`src/rtl/sub_serial_1c.sv`:
```
// Bit-serial subtractor: Diff = A - B - Bin, one bit per clock, LSB first,
// with a start/busy/done handshake. Define SUB_SERIAL_OVF_EN to enable the signed overflow flag.
module sub_serial_1c #(
  parameter int WIDTH = 4
) (
  input  logic             clk,
  input  logic             rst,
  input  logic             start,
  input  logic [WIDTH-1:0] A,
  input  logic [WIDTH-1:0] B,
  input  logic             Bin,
  output logic [WIDTH-1:0] Diff,
  output logic             Bout,
  output logic             busy,
  output logic             done,
  output logic             ovf
);

  localparam int CW = (WIDTH > 1) ? $clog2(WIDTH) : 1;

  typedef enum logic [1:0] {
    IDLE = 2'd0,
    RUN  = 2'd1,
    DONE = 2'd2
  } state_t;

  state_t           state;
  logic [WIDTH-1:0] a_sh;
  logic [WIDTH-1:0] b_sh;
  logic [WIDTH-1:0] work;
  logic             br;
  logic [CW-1:0]    cnt;

  logic             d;
  logic             br_next;
  logic [WIDTH-1:0] work_next;
  logic             last_bit;
  logic             accept;

  // Single full-subtractor cell operating on the current LSBs.
  // NOTE: every always_comb output is assigned on every path, so no latch is inferred.
  always_comb begin
    d         = a_sh[0] ^ b_sh[0] ^ br;
    br_next   = (~a_sh[0] & b_sh[0]) | (~(a_sh[0] ^ b_sh[0]) & br);
    work_next = {d, work[WIDTH-1:1]};
    last_bit  = (cnt == CW'(WIDTH - 1));
    accept    = start && (state == IDLE || state == DONE);
  end

  // NOTE: sequential state uses non-blocking assignments so all flops update together at the edge.
  always_ff @(posedge clk) begin
    if (rst) begin
      state <= IDLE;
      a_sh  <= '0;
      b_sh  <= '0;
      work  <= '0;
      br    <= 1'b0;
      cnt   <= '0;
      Diff  <= '0;
      Bout  <= 1'b0;
      busy  <= 1'b0;
      done  <= 1'b0;
    end else begin
      case (state)
        IDLE, DONE: begin
          done <= 1'b0;
          if (accept) begin
            a_sh  <= A;
            b_sh  <= B;
            br    <= Bin;
            work  <= '0;
            cnt   <= '0;
            busy  <= 1'b1;
            state <= RUN;
          end else begin
            state <= IDLE;
          end
        end
        RUN: begin
          a_sh <= a_sh >> 1;
          b_sh <= b_sh >> 1;
          br   <= br_next;
          work <= work_next;
          cnt  <= cnt + 1'b1;
          // Results are published only at the final bit; they hold otherwise.
          if (last_bit) begin
            Diff  <= work_next;
            Bout  <= br_next;
            busy  <= 1'b0;
            done  <= 1'b1;
            state <= DONE;
          end
        end
        default: state <= IDLE;
      endcase
    end
  end

`ifdef SUB_SERIAL_OVF_EN
  logic a_msb;
  logic b_msb;
  logic ovf_q;

  // Operand sign bits are kept so the flag can be formed with the final result bit.
  always_ff @(posedge clk) begin
    if (rst) begin
      a_msb <= 1'b0;
      b_msb <= 1'b0;
      ovf_q <= 1'b0;
    end else begin
      if (accept) begin
        a_msb <= A[WIDTH-1];
        b_msb <= B[WIDTH-1];
      end
      if (state == RUN && last_bit) begin
        ovf_q <= (a_msb ^ b_msb) & (work_next[WIDTH-1] ^ a_msb);
      end
    end
  end

  assign ovf = ovf_q;
`else
  assign ovf = 1'b0;
`endif

endmodule

```
`config.mk`:
```
export PLATFORM = asap7
export DESIGN_NAME = sub_serial_1c
export DESIGN_NICKNAME = d
export VERILOG_FILES = /design/src/rtl/sub_serial_1c.sv
export SDC_FILE = /design/constraint.sdc
export NUM_CORES = 1
export LEC_CHECK = 0
export BUFFER_PORTS_ARGS = -buffer_cell BUFx3_ASAP7_75t_R
export CAP_MARGIN = 0
export CORE_MARGIN = 3
export CORE_UTILIZATION = 30
export CORNER = WC
export DETAILED_ROUTE_END_ITERATION = 10
export REMOVE_ABC_BUFFERS = 1
export SLEW_MARGIN = 10
export SYNTH_ARGS = -nofsm -noshare
export SYNTH_HDL_FRONTEND = slang
export SYNTH_SLANG_ARGS = --single-unit
```
`constraint.sdc`:
```
# times in ps, capacitances in fF
create_clock -name clk -period 335 [get_ports clk]
set_clock_uncertainty 5 [all_clocks]
set_input_delay 16.75 -clock clk [delete_from_list [all_inputs] [get_ports clk]]
set_output_delay 16.75 -clock clk [all_outputs]
set_load 2 [all_outputs]
```
Word level (Yosys, flattened, before mapping)
Cells that the tools add are included.
{"block": "op_classes", "add_sub_neg": 1, "n_eq_ne": 5, "muxes": 18, "n_bitwise": 7, "n_reduce_logical": 9}
{"operator": "case mux 4 bit (2 select lines)", "count": 3}
{"operator": "2-to-1 mux 4 bit", "count": 3}
{"operator": "case mux 2 bit (2 select lines)", "count": 2}
{"operator": "case mux 1 bit (2 select lines)", "count": 3}
{"operator": "AND reduction 2 bit", "count": 3}
{"operator": "2-to-1 mux 1 bit", "count": 5}
{"operator": "== test 2 bit, second input constant", "count": 2}
{"operator": "2-to-1 mux 2 bit", "count": 2}
{"operator": "!= test 2 bit, second input constant", "count": 2}
{"operator": "AND reduction 3 bit", "count": 1}
{"operator": "adder 2 x 1 -> 2 bit, second input constant", "count": 1}
{"operator": "AND 1 bit", "count": 2}
{"operator": "== test 2 x 1 -> 1 bit, second input constant", "count": 1}
{"operator": "logical NOT 2 bit", "count": 1}
{"operator": "inverter 1 bit", "count": 2}
{"operator": "nonzero test 2 bit", "count": 1}
{"operator": "OR reduction 2 bit", "count": 1}
{"operator": "bitwise XOR 1 bit", "count": 2}
{"operator": "logical AND 1 bit", "count": 1}
{"operator": "logical OR 1 bit", "count": 1}
{"operator": "bitwise OR 1 bit", "count": 1}
{"block": "totals", "reg_bits": 24, "inputBits": 12, "output_inout_bits": 8, "elab_cells": 50}

Depth between registers and ports, before layout
Gate-level depths: netlist of the first run.
{"block": "logic_depth", "word_depth": 5, "depth_mapped": 5, "ltp_nobuf": 5}

Worst setup path after synthesis of the first run
OpenSTA, ideal clock, no wires.
{"block": "synth_path", "path_kind": "register to register", "start": "reg cnt[0]", "end": "reg busy", "setup_time_ps": 7.9, "t_arrival_ps": 297.0, "required_ps": 322.1, "path_slack_ps": 25.1, "path_stages_with_launch": 6, "n_path_buf": 2, "period_less_slack_ps": 309.9, "cell_sequence": "DFFHQNx1 > OR2x2 > OR3x1 > BUFx6f > OA211x2 > BUFx6f"}
{"block": "synth_between", "elab_chain_len": 3}
{"item": "start: declaration", "line_no": "32", "source": "logic [CW-1:0] cnt;"}
{"item": "start signal: assignment", "line_no": "84", "source": "cnt <= cnt + 1'b1;"}
{"item": "== test 2 bit", "line_no": "46", "source": "last_bit = (cnt == CW'(WIDTH - 1));"}
{"item": "!= test 2 bit (no line)"}
{"item": "AND reduction 3 bit (no line)"}
{"item": "end signal: assignment", "line_no": "61", "source": "busy <= 1'b0;"}
{"item": "end signal: assignment", "line_no": "73", "source": "busy <= 1'b1;"}
{"item": "end signal: assignment", "line_no": "89", "source": "busy <= 1'b0;"}
{"item": "end: declaration", "line_no": "14", "source": "output logic busy,"}
No other way between the ends.
A chain may end at the register's enable or synchronous reset.

Worst setup path after layout of the first run
{"block": "layout_path", "start": "reg state[0]", "end": "reg Diff[1]"}
{"block": "layout_between", "elab_chain_len": 2}
{"item": "start: declaration", "line_no": "27", "source": "state_t state;"}
{"item": "start signal: assignment", "line_no": "53", "source": "state <= IDLE;"}
{"item": "start signal: assignment", "line_no": "74", "source": "state <= RUN;"}
{"item": "start signal: assignment", "line_no": "76", "source": "state <= IDLE;"}
{"item": "== test 2 x 1 -> 1 bit", "line_no": "64", "source": "case (state)"}
{"item": "AND reduction 2 bit (no line)"}
{"item": "end signal: assignment", "line_no": "87", "source": "Diff <= work_next;"}
{"item": "end: declaration", "line_no": "12", "source": "output logic [WIDTH-1:0] Diff,"}
No other way between the ends.

==> results.rst, run 1 <==
.. list-table::
   :header-rows: 1

   * - Metric
     - Value
   * - Final GP Congestion
     - between 0.4 and 0.5
   * - Post-synthesis sequential area ratio
     - a little over 40%
   * - Cts repair resizes
     - 0
   * - Global-route wire length before repair
     - about 560 um
   * - Arrival time at the worst endpoint
     - 389 ps
   * - Buffer depth of the longest clock path
     - 2
   * - Vias after detailed routing
     - between 1,000 and 1,500
   * - Overall Global Routing Usage
     - between 2 and 2.5%
   * - P&R area growth vs syn
     - 21.03%
   * - Number of ports placed on the die boundary
     - 20
   * - Number of warning messages in the yosys log
     - 1
   * - Pin count of the biggest net entering global routing
     - 19
   * - Top area cells in the synthesized netlist
     - DFFHQNx1 40%, OA21x2 6.1%, NOR2x1 5.8%
   * - Remaining antenna violation count after routing
     - 0
   * - First-pass iteration count of the detailed router
     - 3
   * - Clock sinks
     - 23
   * - Effective utilization at floorplan
     - 32.03%
   * - Count of unique library cells instantiated by Yosys
     - 27
   * - H-tree level count
     - 1
   * - Worst ir drop on vdd
     - 1.736 mV
   * - Post-Syn Area per Cell
     - about 0.13 sq um
   * - Final Setup Violations
     - 0
   * - Cell type with the largest total area after synthesis
     - DFFHQNx1
   * - Total congestion overflow after global routing
     - 0
   * - Drt drc
     - 0
   * - Placed standard-cell area
     - ~19 sq um
   * - Total Power Consumption
     - about 130 uW
   * - Final Hold Vio Count
     - 0
   * - Number of global-route vias before repair
     - about 1,100
   * - Number of vias per cell after detailed routing
     - 5.786
   * - Cell-by-cell listing of the critical path
     - INVx1 > BUFx2 > AND4x1 > AOI211x1
   * - Clock tree from TritonCTS
     - done
   * - RSZ-0062 raised after global routing
     - no
   * - Highest-delay cell along the critical path
     - DFFHQNx1
   * - Die span in y
     - 13.45 um
   * - Final nets
     - 168
   * - Normalized max-slew margin
     - between 50% and 60%
   * - Highest cell delay on the worst timing path
     - 106 ps
   * - Violation count after the first detailed-routing iteration
     - between 40 and 50
   * - Number of input and output port buffers inserted
     - 18
   * - Clk root buf
     - BUFx2
   * - Clock insertion delay at the later pin of the skew report
     - roughly 74 ps
   * - Routed Wire Length
     - between 300 and 400 um
   * - Type of the tightest min-delay check
     - in2reg
   * - Area enclosed by the die boundary
     - approximately 180 sq um
   * - Peak clock frequency supported by timing
     - around 3100 MHz
   * - Per-cell routed wire length
     - 1.704 um
   * - Share of Yosys cell area claimed by the top area cell type
     - approximately 40%
   * - Minimum setup slack after placement
     - 23.46 ps
   * - Max-cap violations
     - 0
   * - Kind of capture point of the worst setup path
     - register
   * - Critical setup path kind
     - reg2reg
   * - Critical Path Source Type
     - register
   * - Number of instances in the synthesized netlist
     - roughly 130
   * - Synthesis-stage register bit count
     - 23
   * - Fin util
     - between 30% and 40%
   * - Share of the clock period used by the worst path after layout
     - 95.48%
   * - Cell area power density
     - around 6300 nW/um^2
   * - Filler cell count in the final layout
     - between 200 and 300
   * - Die extent in x
     - between 10 and 15 um
   * - Leakage
     - roughly 250 nW
   * - Placeable core region
     - ~52 sq um
   * - Slack of the critical path
     - approximately 15 ps
   * - Number of placement rows
     - 26
   * - Clock buffers created by TritonCTS
     - 3
   * - Hold_ws
     - around 4.8 ps
   * - Post-synthesis cell area
     - 16.64 sq um
   * - Fin area
     - between 20 and 25 sq um
   * - Critical path peak fanout
     - 14
   * - CP Data Required Time
     - 404 ps
   * - Share of final-layout standard cells stronger than drive strength 1
     - 47.40%
   * - Clock period minus final worst setup slack
     - between 300 and 400 ps
   * - Total count of max-transition violations in the final report
     - 0
   * - Actual transition at the worst max-transition pin
     - approximately 140 ps
   * - Hpwl dp
     - approximately 260 um
   * - Final antenna diode count
     - 0
   * - Result of the run
     - finished, final reports clean
   * - Post-CTS Setup Repair Bufs
     - 0
   * - Post-CTS clock slew at the launch and capture registers of the worst setup and hold paths
     - 59 ps
routing by layer:
metal | track usage, % | routed length, um | vias up
M1 | - | - | 493
M6 | 0 | 0 | 0
M7 | 0 | 0 | -
M4 | 1.690 | 34 | 10
M2 | 5.024 | 139 | 645
M5 | 0.3790 | 11 | 0
M3 | 4.441 | 166 | 44
final timing paths:
path              startpoint  slack (ps)  endpoint  depth (start not counted)
hold / removal          B[3]           5   b_sh[3]                          4
setup / recovery    state[0]          15   Diff[1]                          4
setup reg to reg    state[0]          15   Diff[1]                          4
hold reg to reg      Diff[0]          81   Diff[0]                          1
cell usage in the layout (no fill, tap or decap), drive strengths merged, types with 4 or more instances in the layout:
cell type,instances
BUF,43
DFFHQN,23
INV,17
NOR2,11
OA21,10
AO21,10
OA211,7
AO33,6
AND3,5
AND4,4
AOI211,4
AO32,4
layout make-up:
cell class	instances	area (sq um)	area share (%)
Multi-Input combinational cell	70	7.538	37.44
Sequential cell	23	6.707	33.31
Timing Repair Buffer	39	3.120	15.50
Tap cell	52	1.516	7.531
Inverter	17	0.7873	3.910
Clock buffer	4	0.4228	2.100
Tie cell	1	0.04374	0.2172
synthesized netlist by cell type:
| cell | n |
|---|---|
| AND2x2 | 2 |
| AND3x1 | 5 |
| AND4x1 | 4 |
| AND5x1 | 1 |
| AO21x1 | 9 |
| AO21x2 | 1 |
| AO32x1 | 4 |
| AO33x2 | 6 |
| AOI211x1 | 4 |
| AOI21x1 | 1 |
| BUFx2 | 7 |
| BUFx3 | 1 |
| BUFx4f | 1 |
| BUFx5 | 1 |
| BUFx6f | 5 |
| DFFHQNx1 | 23 |
| FAx1 | 1 |
| INVx1 | 15 |
| INVx2 | 1 |
| INVx3 | 1 |
| NAND2x1 | 1 |
| NOR2x1 | 11 |
| OA211x2 | 7 |
| OA21x2 | 10 |
| OR2x2 | 2 |
| OR3x1 | 1 |
| TIELOx1 | 1 |
worst max-delay path, delay by kind of cell, from the launching register on:
| family | cells | cell delay, ps |
|---|---|---|
| AND/OR/NAND/NOR | 1 | 50 |
| buffers and inverters | 2 | 140 |
| AO/OA/AOI/OAI | 1 | 19 |
| flip-flops | 1 | 106 |
what timing repair did:
action	CTS	global route
endpoints found under the hold margin	10	2
hold buffers	10	2
setup endpoints to repair	0	0
flip-flops by register name, summed over array words and instances (netlist names):
signal  cells
Bout        1
a_sh        4
Diff        4
done        1
work        3
busy        1
cnt         2
state       2
br          1
b_sh        4
stage by stage:
step	instances	setup TNS (ps)
6_report	206	0
5_1_grt	206	0
4_1_cts	204	0
3_5_place_dp	190	0
3_3_place_gp	190	0
2_1_floorplan	111	-300.1
power by group:
| group | leakage, nW | total [mW] | switching (mW) | internal (mW) |
|---|---|---|---|---|
| Sequential | 60.6 | 0.0692 | 0.00150 | 0.0676 |
| Clock | 7.07 | 0.0368 | 0.0197 | 0.0171 |
| Combinational | 187 | 0.0218 | 0.0103 | 0.0113 |
| Total | 255 | 0.128 | 0.0315 | 0.0960 |
cells by family (layout without fill, tap and decap cells):
kind of cell	Yosys count	in the layout	synth area share, %
and+or+nand+nor	27	27	14.72
DFF	23	23	40.32
AOI/OAI and AO/OA	42	42	29.36
buffers and inverters	32	60	14.11
other	1	1	0.2629
adders and majority gates	1	1	1.227
Power figures use the tool's default switching activity.
==> run 2, diff against run 1 <==
--- a/config.mk
+++ b/config.mk
@@ -5,7 +5,7 @@
 export SDC_FILE = /design/constraint.sdc
 export NUM_CORES = 1
 export LEC_CHECK = 0
-export BUFFER_PORTS_ARGS = -buffer_cell BUFx3_ASAP7_75t_R
+export BUFFER_PORTS_ARGS = -buffer_cell BUFx2_ASAP7_75t_R
 export CAP_MARGIN = 0
 export CORE_MARGIN = 3
 export CORE_UTILIZATION = 30
==> run 2 against run 1 <==
First-iteration DRC count is 41% lower. Maximum frequency is 0.29% higher. Sequential power hardly changed. Hold slack better by 0.35 ps. Register-to-register slack hardly changed. Via count is 5.3% higher. Wire length is 2.3% lower. Total power is 7.5% lower. Critical endpoint is now Bout.
==> results.rst, run 2 (synthesis gave the netlist of run 1 again) <==
.. list-table::
   :header-rows: 1

   * - Metric
     - Value
   * - Overall Global Routing Usage
     - 2.299% (was 2.371%)
   * - Critical path peak fanout
     - 8 (was 14)
   * - Clock buffers created by TritonCTS
     - 3 (unchanged)
   * - Remaining antenna violation count after routing
     - 0 (unchanged)
   * - Hold_sp
     - A[3] (was B[3])
   * - Final Setup Violations
     - 0 (unchanged)
   * - Biggest regs
     - Diff x4, a_sh x4, b_sh x4 (unchanged)
   * - Global-route wire length before repair
     - 535 um (was 559 um)
   * - Clk root buf
     - BUFx2 (unchanged)
   * - Cts repair resizes
     - 0 (unchanged)
   * - Clock sinks
     - 23 (unchanged)
   * - Result of the run
     - finished, final reports clean (unchanged)
   * - Total congestion overflow after global routing
     - 0 (unchanged)
   * - Effective utilization at floorplan
     - 32.03% (unchanged)
   * - Fin util
     - 37.90% (was 38.77%)
   * - Critical Path Source Type
     - register (unchanged)
   * - Share of the clock period used by the worst path after layout
     - 95.21% (was 95.48%)
   * - Actual transition at the worst max-transition pin
     - 130.6 ps (was 137.4 ps)
   * - Die extent in x
     - 13.45 um (unchanged)
   * - Normalized max-slew margin
     - 59.20% (was 57.07%)
   * - Filler cell count in the final layout
     - 273 (was 257)
   * - Number of input and output port buffers inserted
     - 18 (unchanged)
   * - Area enclosed by the die boundary
     - 180.8 sq um (unchanged)
   * - M4 routed wirelength
     - 45 um (was 34 um)
   * - Placeable core region
     - 51.93 sq um (unchanged)
   * - First-pass iteration count of the detailed router
     - 3 (unchanged)
   * - Number of placement rows
     - 26 (unchanged)
   * - Hpwl dp
     - 253.6 um (was 259.7 um)
   * - Launching point of the worst reg2reg path
     - state[0] (unchanged)
   * - Highest cell delay on the worst timing path
     - 106 ps (about the same)
   * - Final Hold Vio Count
     - 0 (unchanged)
   * - Cell depth of the worst flop-to-flop path
     - 4 (unchanged)
   * - Leakage
     - 238.5 nW (was 254.8 nW)
   * - Violation count after the first detailed-routing iteration
     - 26 (was 44)
   * - Type of the tightest min-delay check
     - in2reg (unchanged)
   * - Routed Wire Length
     - 343 um (was 351 um)
   * - Cell area power density
     - 6007 nW/um^2 (was 6346 nW/um^2)
   * - H-tree level count
     - 1 (unchanged)
   * - Peak clock frequency supported by timing
     - 3135 MHz (was 3126 MHz)
   * - Highest-count cells in the layout ignoring fill and taps
     - 40 x BUFx2, 23 x DFFHQNx1, 15 x INVx1 (was 23 x DFFHQNx1, 23 x BUFx2, 19 x BUFx3)
   * - Fin area
     - 19.68 sq um (was 20.14 sq um)
   * - Critical Path Start
     - state[0] (unchanged)
   * - CP Data Required Time
     - 380 ps (was 404 ps)
   * - RSZ-0062 raised after global routing
     - no (unchanged)
   * - Placed standard-cell area
     - 18.59 sq um (was 18.84 sq um)
   * - Clock insertion delay at the later pin of the skew report
     - 71 ps (was 74 ps)
   * - Cell-by-cell listing of the critical path
     - BUFx3 > OR3x1 > BUFx2 > AOI211x1 (was INVx1 > BUFx2 > AND4x1 > AOI211x1)
   * - Clock period minus final worst setup slack
     - 318.9 ps (was 319.9 ps)
   * - Highest-delay cell along the critical path
     - DFFHQNx1 (unchanged)
   * - Die span in y
     - 13.45 um (unchanged)
   * - Number of ports placed on the die boundary
     - 20 (unchanged)
   * - Drt drc
     - 0 (unchanged)
   * - Most common cell after layout, fill and taps aside
     - BUFx2
   * - Kind of capture point of the worst setup path
     - register (unchanged)
   * - Highest metal layer with signal wires
     - M5 (unchanged)
   * - Wire length the detailed router placed on M2
     - 127 um (was 139 um)
   * - Final antenna diode count
     - 0 (unchanged)
   * - Worst ir drop on vdd
     - 1.340 mV (was 1.736 mV)
   * - Total count of max-transition violations in the final report
     - 0 (unchanged)
   * - Number of hold buffers added after cts
     - 11 (was 10)
   * - Max-cap violations
     - 0 (unchanged)
   * - Post-CTS Setup Repair Bufs
     - 0 (unchanged)
   * - Number of vias per cell after detailed routing
     - 6.122 (was 5.786)
   * - Buffer depth of the longest clock path
     - 2 (unchanged)
   * - Post-CTS clock slew at the launch and capture registers of the worst setup and hold paths
     - 60 ps (was 59 ps)
   * - Final GP Congestion
     - 0.4942 (was 0.4951)
   * - Per-cell routed wire length
     - 1.673 um (was 1.704 um)
   * - Number of stages on the worst hold path
     - 4 (unchanged)
   * - Final nets
     - 167 (was 168)
   * - M3 layer wire length in the routed design
     - 155 um (was 166 um)
   * - Slack of the critical path
     - 16.06 ps (was 15.13 ps)
   * - Minimum setup slack after placement
     - 25.50 ps (was 23.46 ps)
   * - Vias after detailed routing
     - 1,255 (was 1,192)
   * - Clock tree from TritonCTS
     - done (unchanged)
   * - Critical setup path kind
     - reg2reg (unchanged)
   * - Pin count of the biggest net entering global routing
     - 19 (unchanged)
   * - Number of global-route vias before repair
     - 1,113 (was 1,133)
   * - P&R area growth vs syn
     - 18.32% (was 21.03%)
   * - Arrival time at the worst endpoint
     - 364 ps (was 389 ps)
   * - Share of final-layout standard cells stronger than drive strength 1
     - 47.06% (was 47.40%)
-- run 2: where the power goes --
part	switching, mW	internal, mW	total, mW
registers	0.00147	0.0676	0.0691
clock network	0.0187	0.00949	0.0282
logic	0.0102	0.0106	0.0209
-- run 2: through the flow --
stage | hold WS (ps) | TNS (ps) | std cells | power, mW
6_report | 5.186 | 0 | 205 | 0.1182
5_1_grt | 1.726 | 0 | 205 | 0.1220
4_1_cts | 2.599 | 0 | 205 | 0.1193
3_5_place_dp | 59.26 | 0 | 190 | 0.09107
3_3_place_gp | 58.75 | 0 | 190 | 0.09089
2_1_floorplan | 3.072 | -300.1 | 111 | 0.08471
-- run 2: layer usage --
layer  vias to the layer above  track usage (%)
M3                          83            4.208
M2                         669            4.802
M4                          12            1.537
M6                           0                0
M7                           -                0
M1                         491                -
M5                           0           0.6912
-- run 2: cell type report --
class                           instances  area [sq um]  share of cell area (%)
Inverter                               17        0.7873                   4.000
Tie cell                                1       0.04374                  0.2222
Sequential cell                        23         6.707                   34.07
Multi-Input combinational cell         70         7.538                   38.30
Clock buffer                            4        0.2916                   1.481
Timing Repair Buffer                   38         2.799                   14.22
Tap cell                               52         1.516                   7.704
-- run 2: worst max-delay path: cells and delay by family, from the launching register on --
kind	cells	cell delay (ps)
AO/OA/AOI/OAI	1	25
flip-flops	1	106
AND/OR/NAND/NOR	1	60
buffers and inverters	2	100
-- run 2: worst paths after layout --
kind	to	slack, ps
hold / removal	a_sh[3]	5
setup reg to reg	Bout	16
setup / recovery	Bout	16
hold reg to reg	Diff[0]	80
==> run 3, diff against run 2 <==
--- a/config.mk
+++ b/config.mk
@@ -12,7 +12,7 @@
 export CORNER = WC
 export DETAILED_ROUTE_END_ITERATION = 10
 export REMOVE_ABC_BUFFERS = 1
-export SLEW_MARGIN = 10
 export SYNTH_ARGS = -nofsm -noshare
 export SYNTH_HDL_FRONTEND = slang
 export SYNTH_SLANG_ARGS = --single-unit
+export TNS_END_PERCENT = 30
==> constraint.sdc (replaced) <==
# times in ps, capacitances in fF
create_clock -name clk -period 350 [get_ports clk]
set_clock_uncertainty 5 [all_clocks]
set_input_delay 17.5 -clock clk [delete_from_list [all_inputs] [get_ports clk]]
set_output_delay 17.5 -clock clk [all_outputs]
set_load 2 [all_outputs]
==> run 3 against run 2 <==
Die area unchanged. Combinational power down 9%. Final cell count down 2.4%. First-iteration DRC count up 15%. Non-clock buffer count down 5. Sequential power down 4.1%. Clock-buffer cell count unchanged. Largest cell class unchanged.
==> results.rst, run 3 (synthesis gave the netlist of run 1 again) <==
.. list-table::
   :header-rows: 1

   * - Metric
     - Value
   * - Actual transition at the worst max-transition pin
     - 138.1 ps (was 130.6 ps)
   * - Critical Path Source Type
     - register (unchanged)
   * - RSZ-0062 raised after global routing
     - no (unchanged)
   * - Number of vias per cell after detailed routing
     - 5.895 (was 6.122)
   * - Worst ir drop on vdd
     - 1.587 mV (was 1.340 mV)
   * - Total congestion overflow after global routing
     - 0 (unchanged)
   * - Effective utilization at floorplan
     - 32.03% (unchanged)
   * - Number of ports placed on the die boundary
     - 20 (unchanged)
   * - Vias after detailed routing
     - 1,179 (was 1,255)
   * - Number of stages on the worst hold path
     - 3 (was 4)
   * - Final antenna diode count
     - 0 (unchanged)
   * - Normalized max-slew margin
     - 56.85% (was 59.20%)
   * - Number of global-route vias before repair
     - 1,092 (was 1,113)
   * - Result of the run
     - finished, final reports clean (unchanged)
   * - Number of placement rows
     - 26 (unchanged)
   * - Drt drc
     - 0 (unchanged)
   * - Clock tree from TritonCTS
     - done (unchanged)
   * - Hold_ws
     - 0.3920 ps (was 5.186 ps)
   * - Peak clock frequency supported by timing
     - 2996 MHz (was 3135 MHz)
   * - Setup TNS
     - 0 ps (unchanged)
   * - Area enclosed by the die boundary
     - 180.8 sq um (unchanged)
   * - Clock sinks
     - 23 (unchanged)
   * - Clock insertion delay at the later pin of the skew report
     - 72 ps (was 71 ps)
   * - Post-CTS Setup Repair Bufs
     - 0 (unchanged)
   * - Final Hold Vio Count
     - 0 (unchanged)
   * - P&R area growth vs syn
     - 16.04% (was 18.32%)
   * - Die extent in x
     - 13.45 um (unchanged)
   * - Hpwl dp
     - 243.1 um (was 253.6 um)
   * - Final Setup Violations
     - 0 (unchanged)
   * - Max-cap violations
     - 0 (unchanged)
   * - Clock buffers created by TritonCTS
     - 3 (unchanged)
   * - Kind of capture point of the worst setup path
     - register (unchanged)
   * - Cell area power density
     - 5823 nW/um^2 (was 6007 nW/um^2)
   * - Minimum setup slack after placement
     - 6.601 ps (was 25.50 ps)
   * - Most common cell after layout, fill and taps aside
     - BUFx2 (unchanged)
   * - Type of the tightest min-delay check
     - in2reg (unchanged)
   * - Die span in y
     - 13.45 um (unchanged)
   * - Total Power Consumption
     - 112.4 uW (was 118.2 uW)
   * - Number of input and output port buffers inserted
     - 18 (unchanged)
   * - CP Data Required Time
     - 416 ps (was 380 ps)
   * - Buffer depth of the longest clock path
     - 2 (unchanged)
   * - Critical setup path kind
     - reg2reg (unchanged)
   * - Clock period minus final worst setup slack
     - 333.8 ps (was 318.9 ps)
   * - Highest-count cells in the layout ignoring fill and taps
     - 37 x BUFx2, 23 x DFFHQNx1, 15 x INVx1 (was 40 x BUFx2, 23 x DFFHQNx1, 15 x INVx1)
   * - Share of the clock period used by the worst path after layout
     - 95.36% (was 95.21%)
   * - Critical path peak fanout
     - 15 (was 8)
   * - Per-cell routed wire length
     - 1.690 um (was 1.673 um)
   * - Biggest regs
     - Diff x4, a_sh x4, b_sh x4 (unchanged)
   * - Global-route wire length before repair
     - 519 um (was 535 um)
   * - Final nets
     - 162 (was 167)
   * - H-tree level count
     - 1 (unchanged)
   * - Overall Global Routing Usage
     - 2.223% (was 2.299%)
   * - Clk root buf
     - BUFx2 (unchanged)
   * - Remaining antenna violation count after routing
     - 0 (unchanged)
   * - Placeable core region
     - 51.93 sq um (unchanged)
   * - Leakage
     - 231.2 nW (was 238.5 nW)
   * - First-pass iteration count of the detailed router
     - 3 (unchanged)
   * - Share of final-layout standard cells stronger than drive strength 1
     - 45.95% (was 47.06%)
   * - Total count of max-transition violations in the final report
     - 0 (unchanged)
   * - Final GP Congestion
     - 0.4924 (was 0.4942)
   * - Post-CTS clock slew at the launch and capture registers of the worst setup and hold paths
     - 60 ps (about the same)
   * - Routed Wire Length
     - 338 um (was 343 um)
   * - Violation count after the first detailed-routing iteration
     - 30 (was 26)
   * - Arrival time at the worst endpoint
     - 399 ps (was 364 ps)
   * - Slack of the critical path
     - 16.24 ps (was 16.06 ps)
   * - Pin count of the biggest net entering global routing
     - 19 (unchanged)
   * - Cell depth of the worst flop-to-flop path
     - 3 (was 4)
run 3: routing by layer:
layer  wire length [um]  vias to the layer above  GRT usage [%]
M6                    0                        0              0
M2                  139                      637          5.123
M7                    0                        -              0
M5                   15                        0         0.7358
M3                  146                       51          3.560
M1                    -                      481              -
M4                   36                       10          1.537
run 3: area by class of cell:
cell class / count / area [sq um]
repair buffers: 33 / 2.406
multi-input cells: 70 / 7.552
flip-flops and latches: 23 / 6.707
well taps: 52 / 1.516
fillers: 266 / 32.63
inverters: 17 / 0.7873
clock buffers: 4 / 0.2916
tie cells: 1 / 0.04374
run 3: per-stage QoR:
step           instances  area, sq um  utilization [%]
5_1_grt              200        19.30            37.17
2_1_floorplan        111        15.08                -
3_5_place_dp         186        18.27            35.18
6_report             200        19.30            37.17
3_3_place_gp         186        18.27            35.18
4_1_cts              198        19.16            36.89
run 3: final timing paths:
path         slack [ps]       to     start
min                 0.4     done       rst
max                  16     busy  state[0]
max reg2reg          16     busy  state[0]
min reg2reg          80  Diff[2]   Diff[2]
run 3: power by group:
group | total [mW] | internal (mW) | switching (mW)
Combinational | 0.0191 | 0.00952 | 0.00943
Sequential | 0.0663 | 0.0647 | 0.00156
Clock | 0.0270 | 0.00909 | 0.0179
Total | 0.112 | 0.0833 | 0.0289
run 3: what timing repair did:
item / in CTS / in global routing
resized for setup: 1 / 0
endpoints found under the setup margin: 1 / 0
hold buffers: 8 / 2
endpoints found under the hold margin: 9 / 2
run 3: worst max-delay path, stage by stage (launching register included):
cell	delay [ps]
DFFHQNx1	106
BUFx2	66
OR3x2	87
OA211x2	68
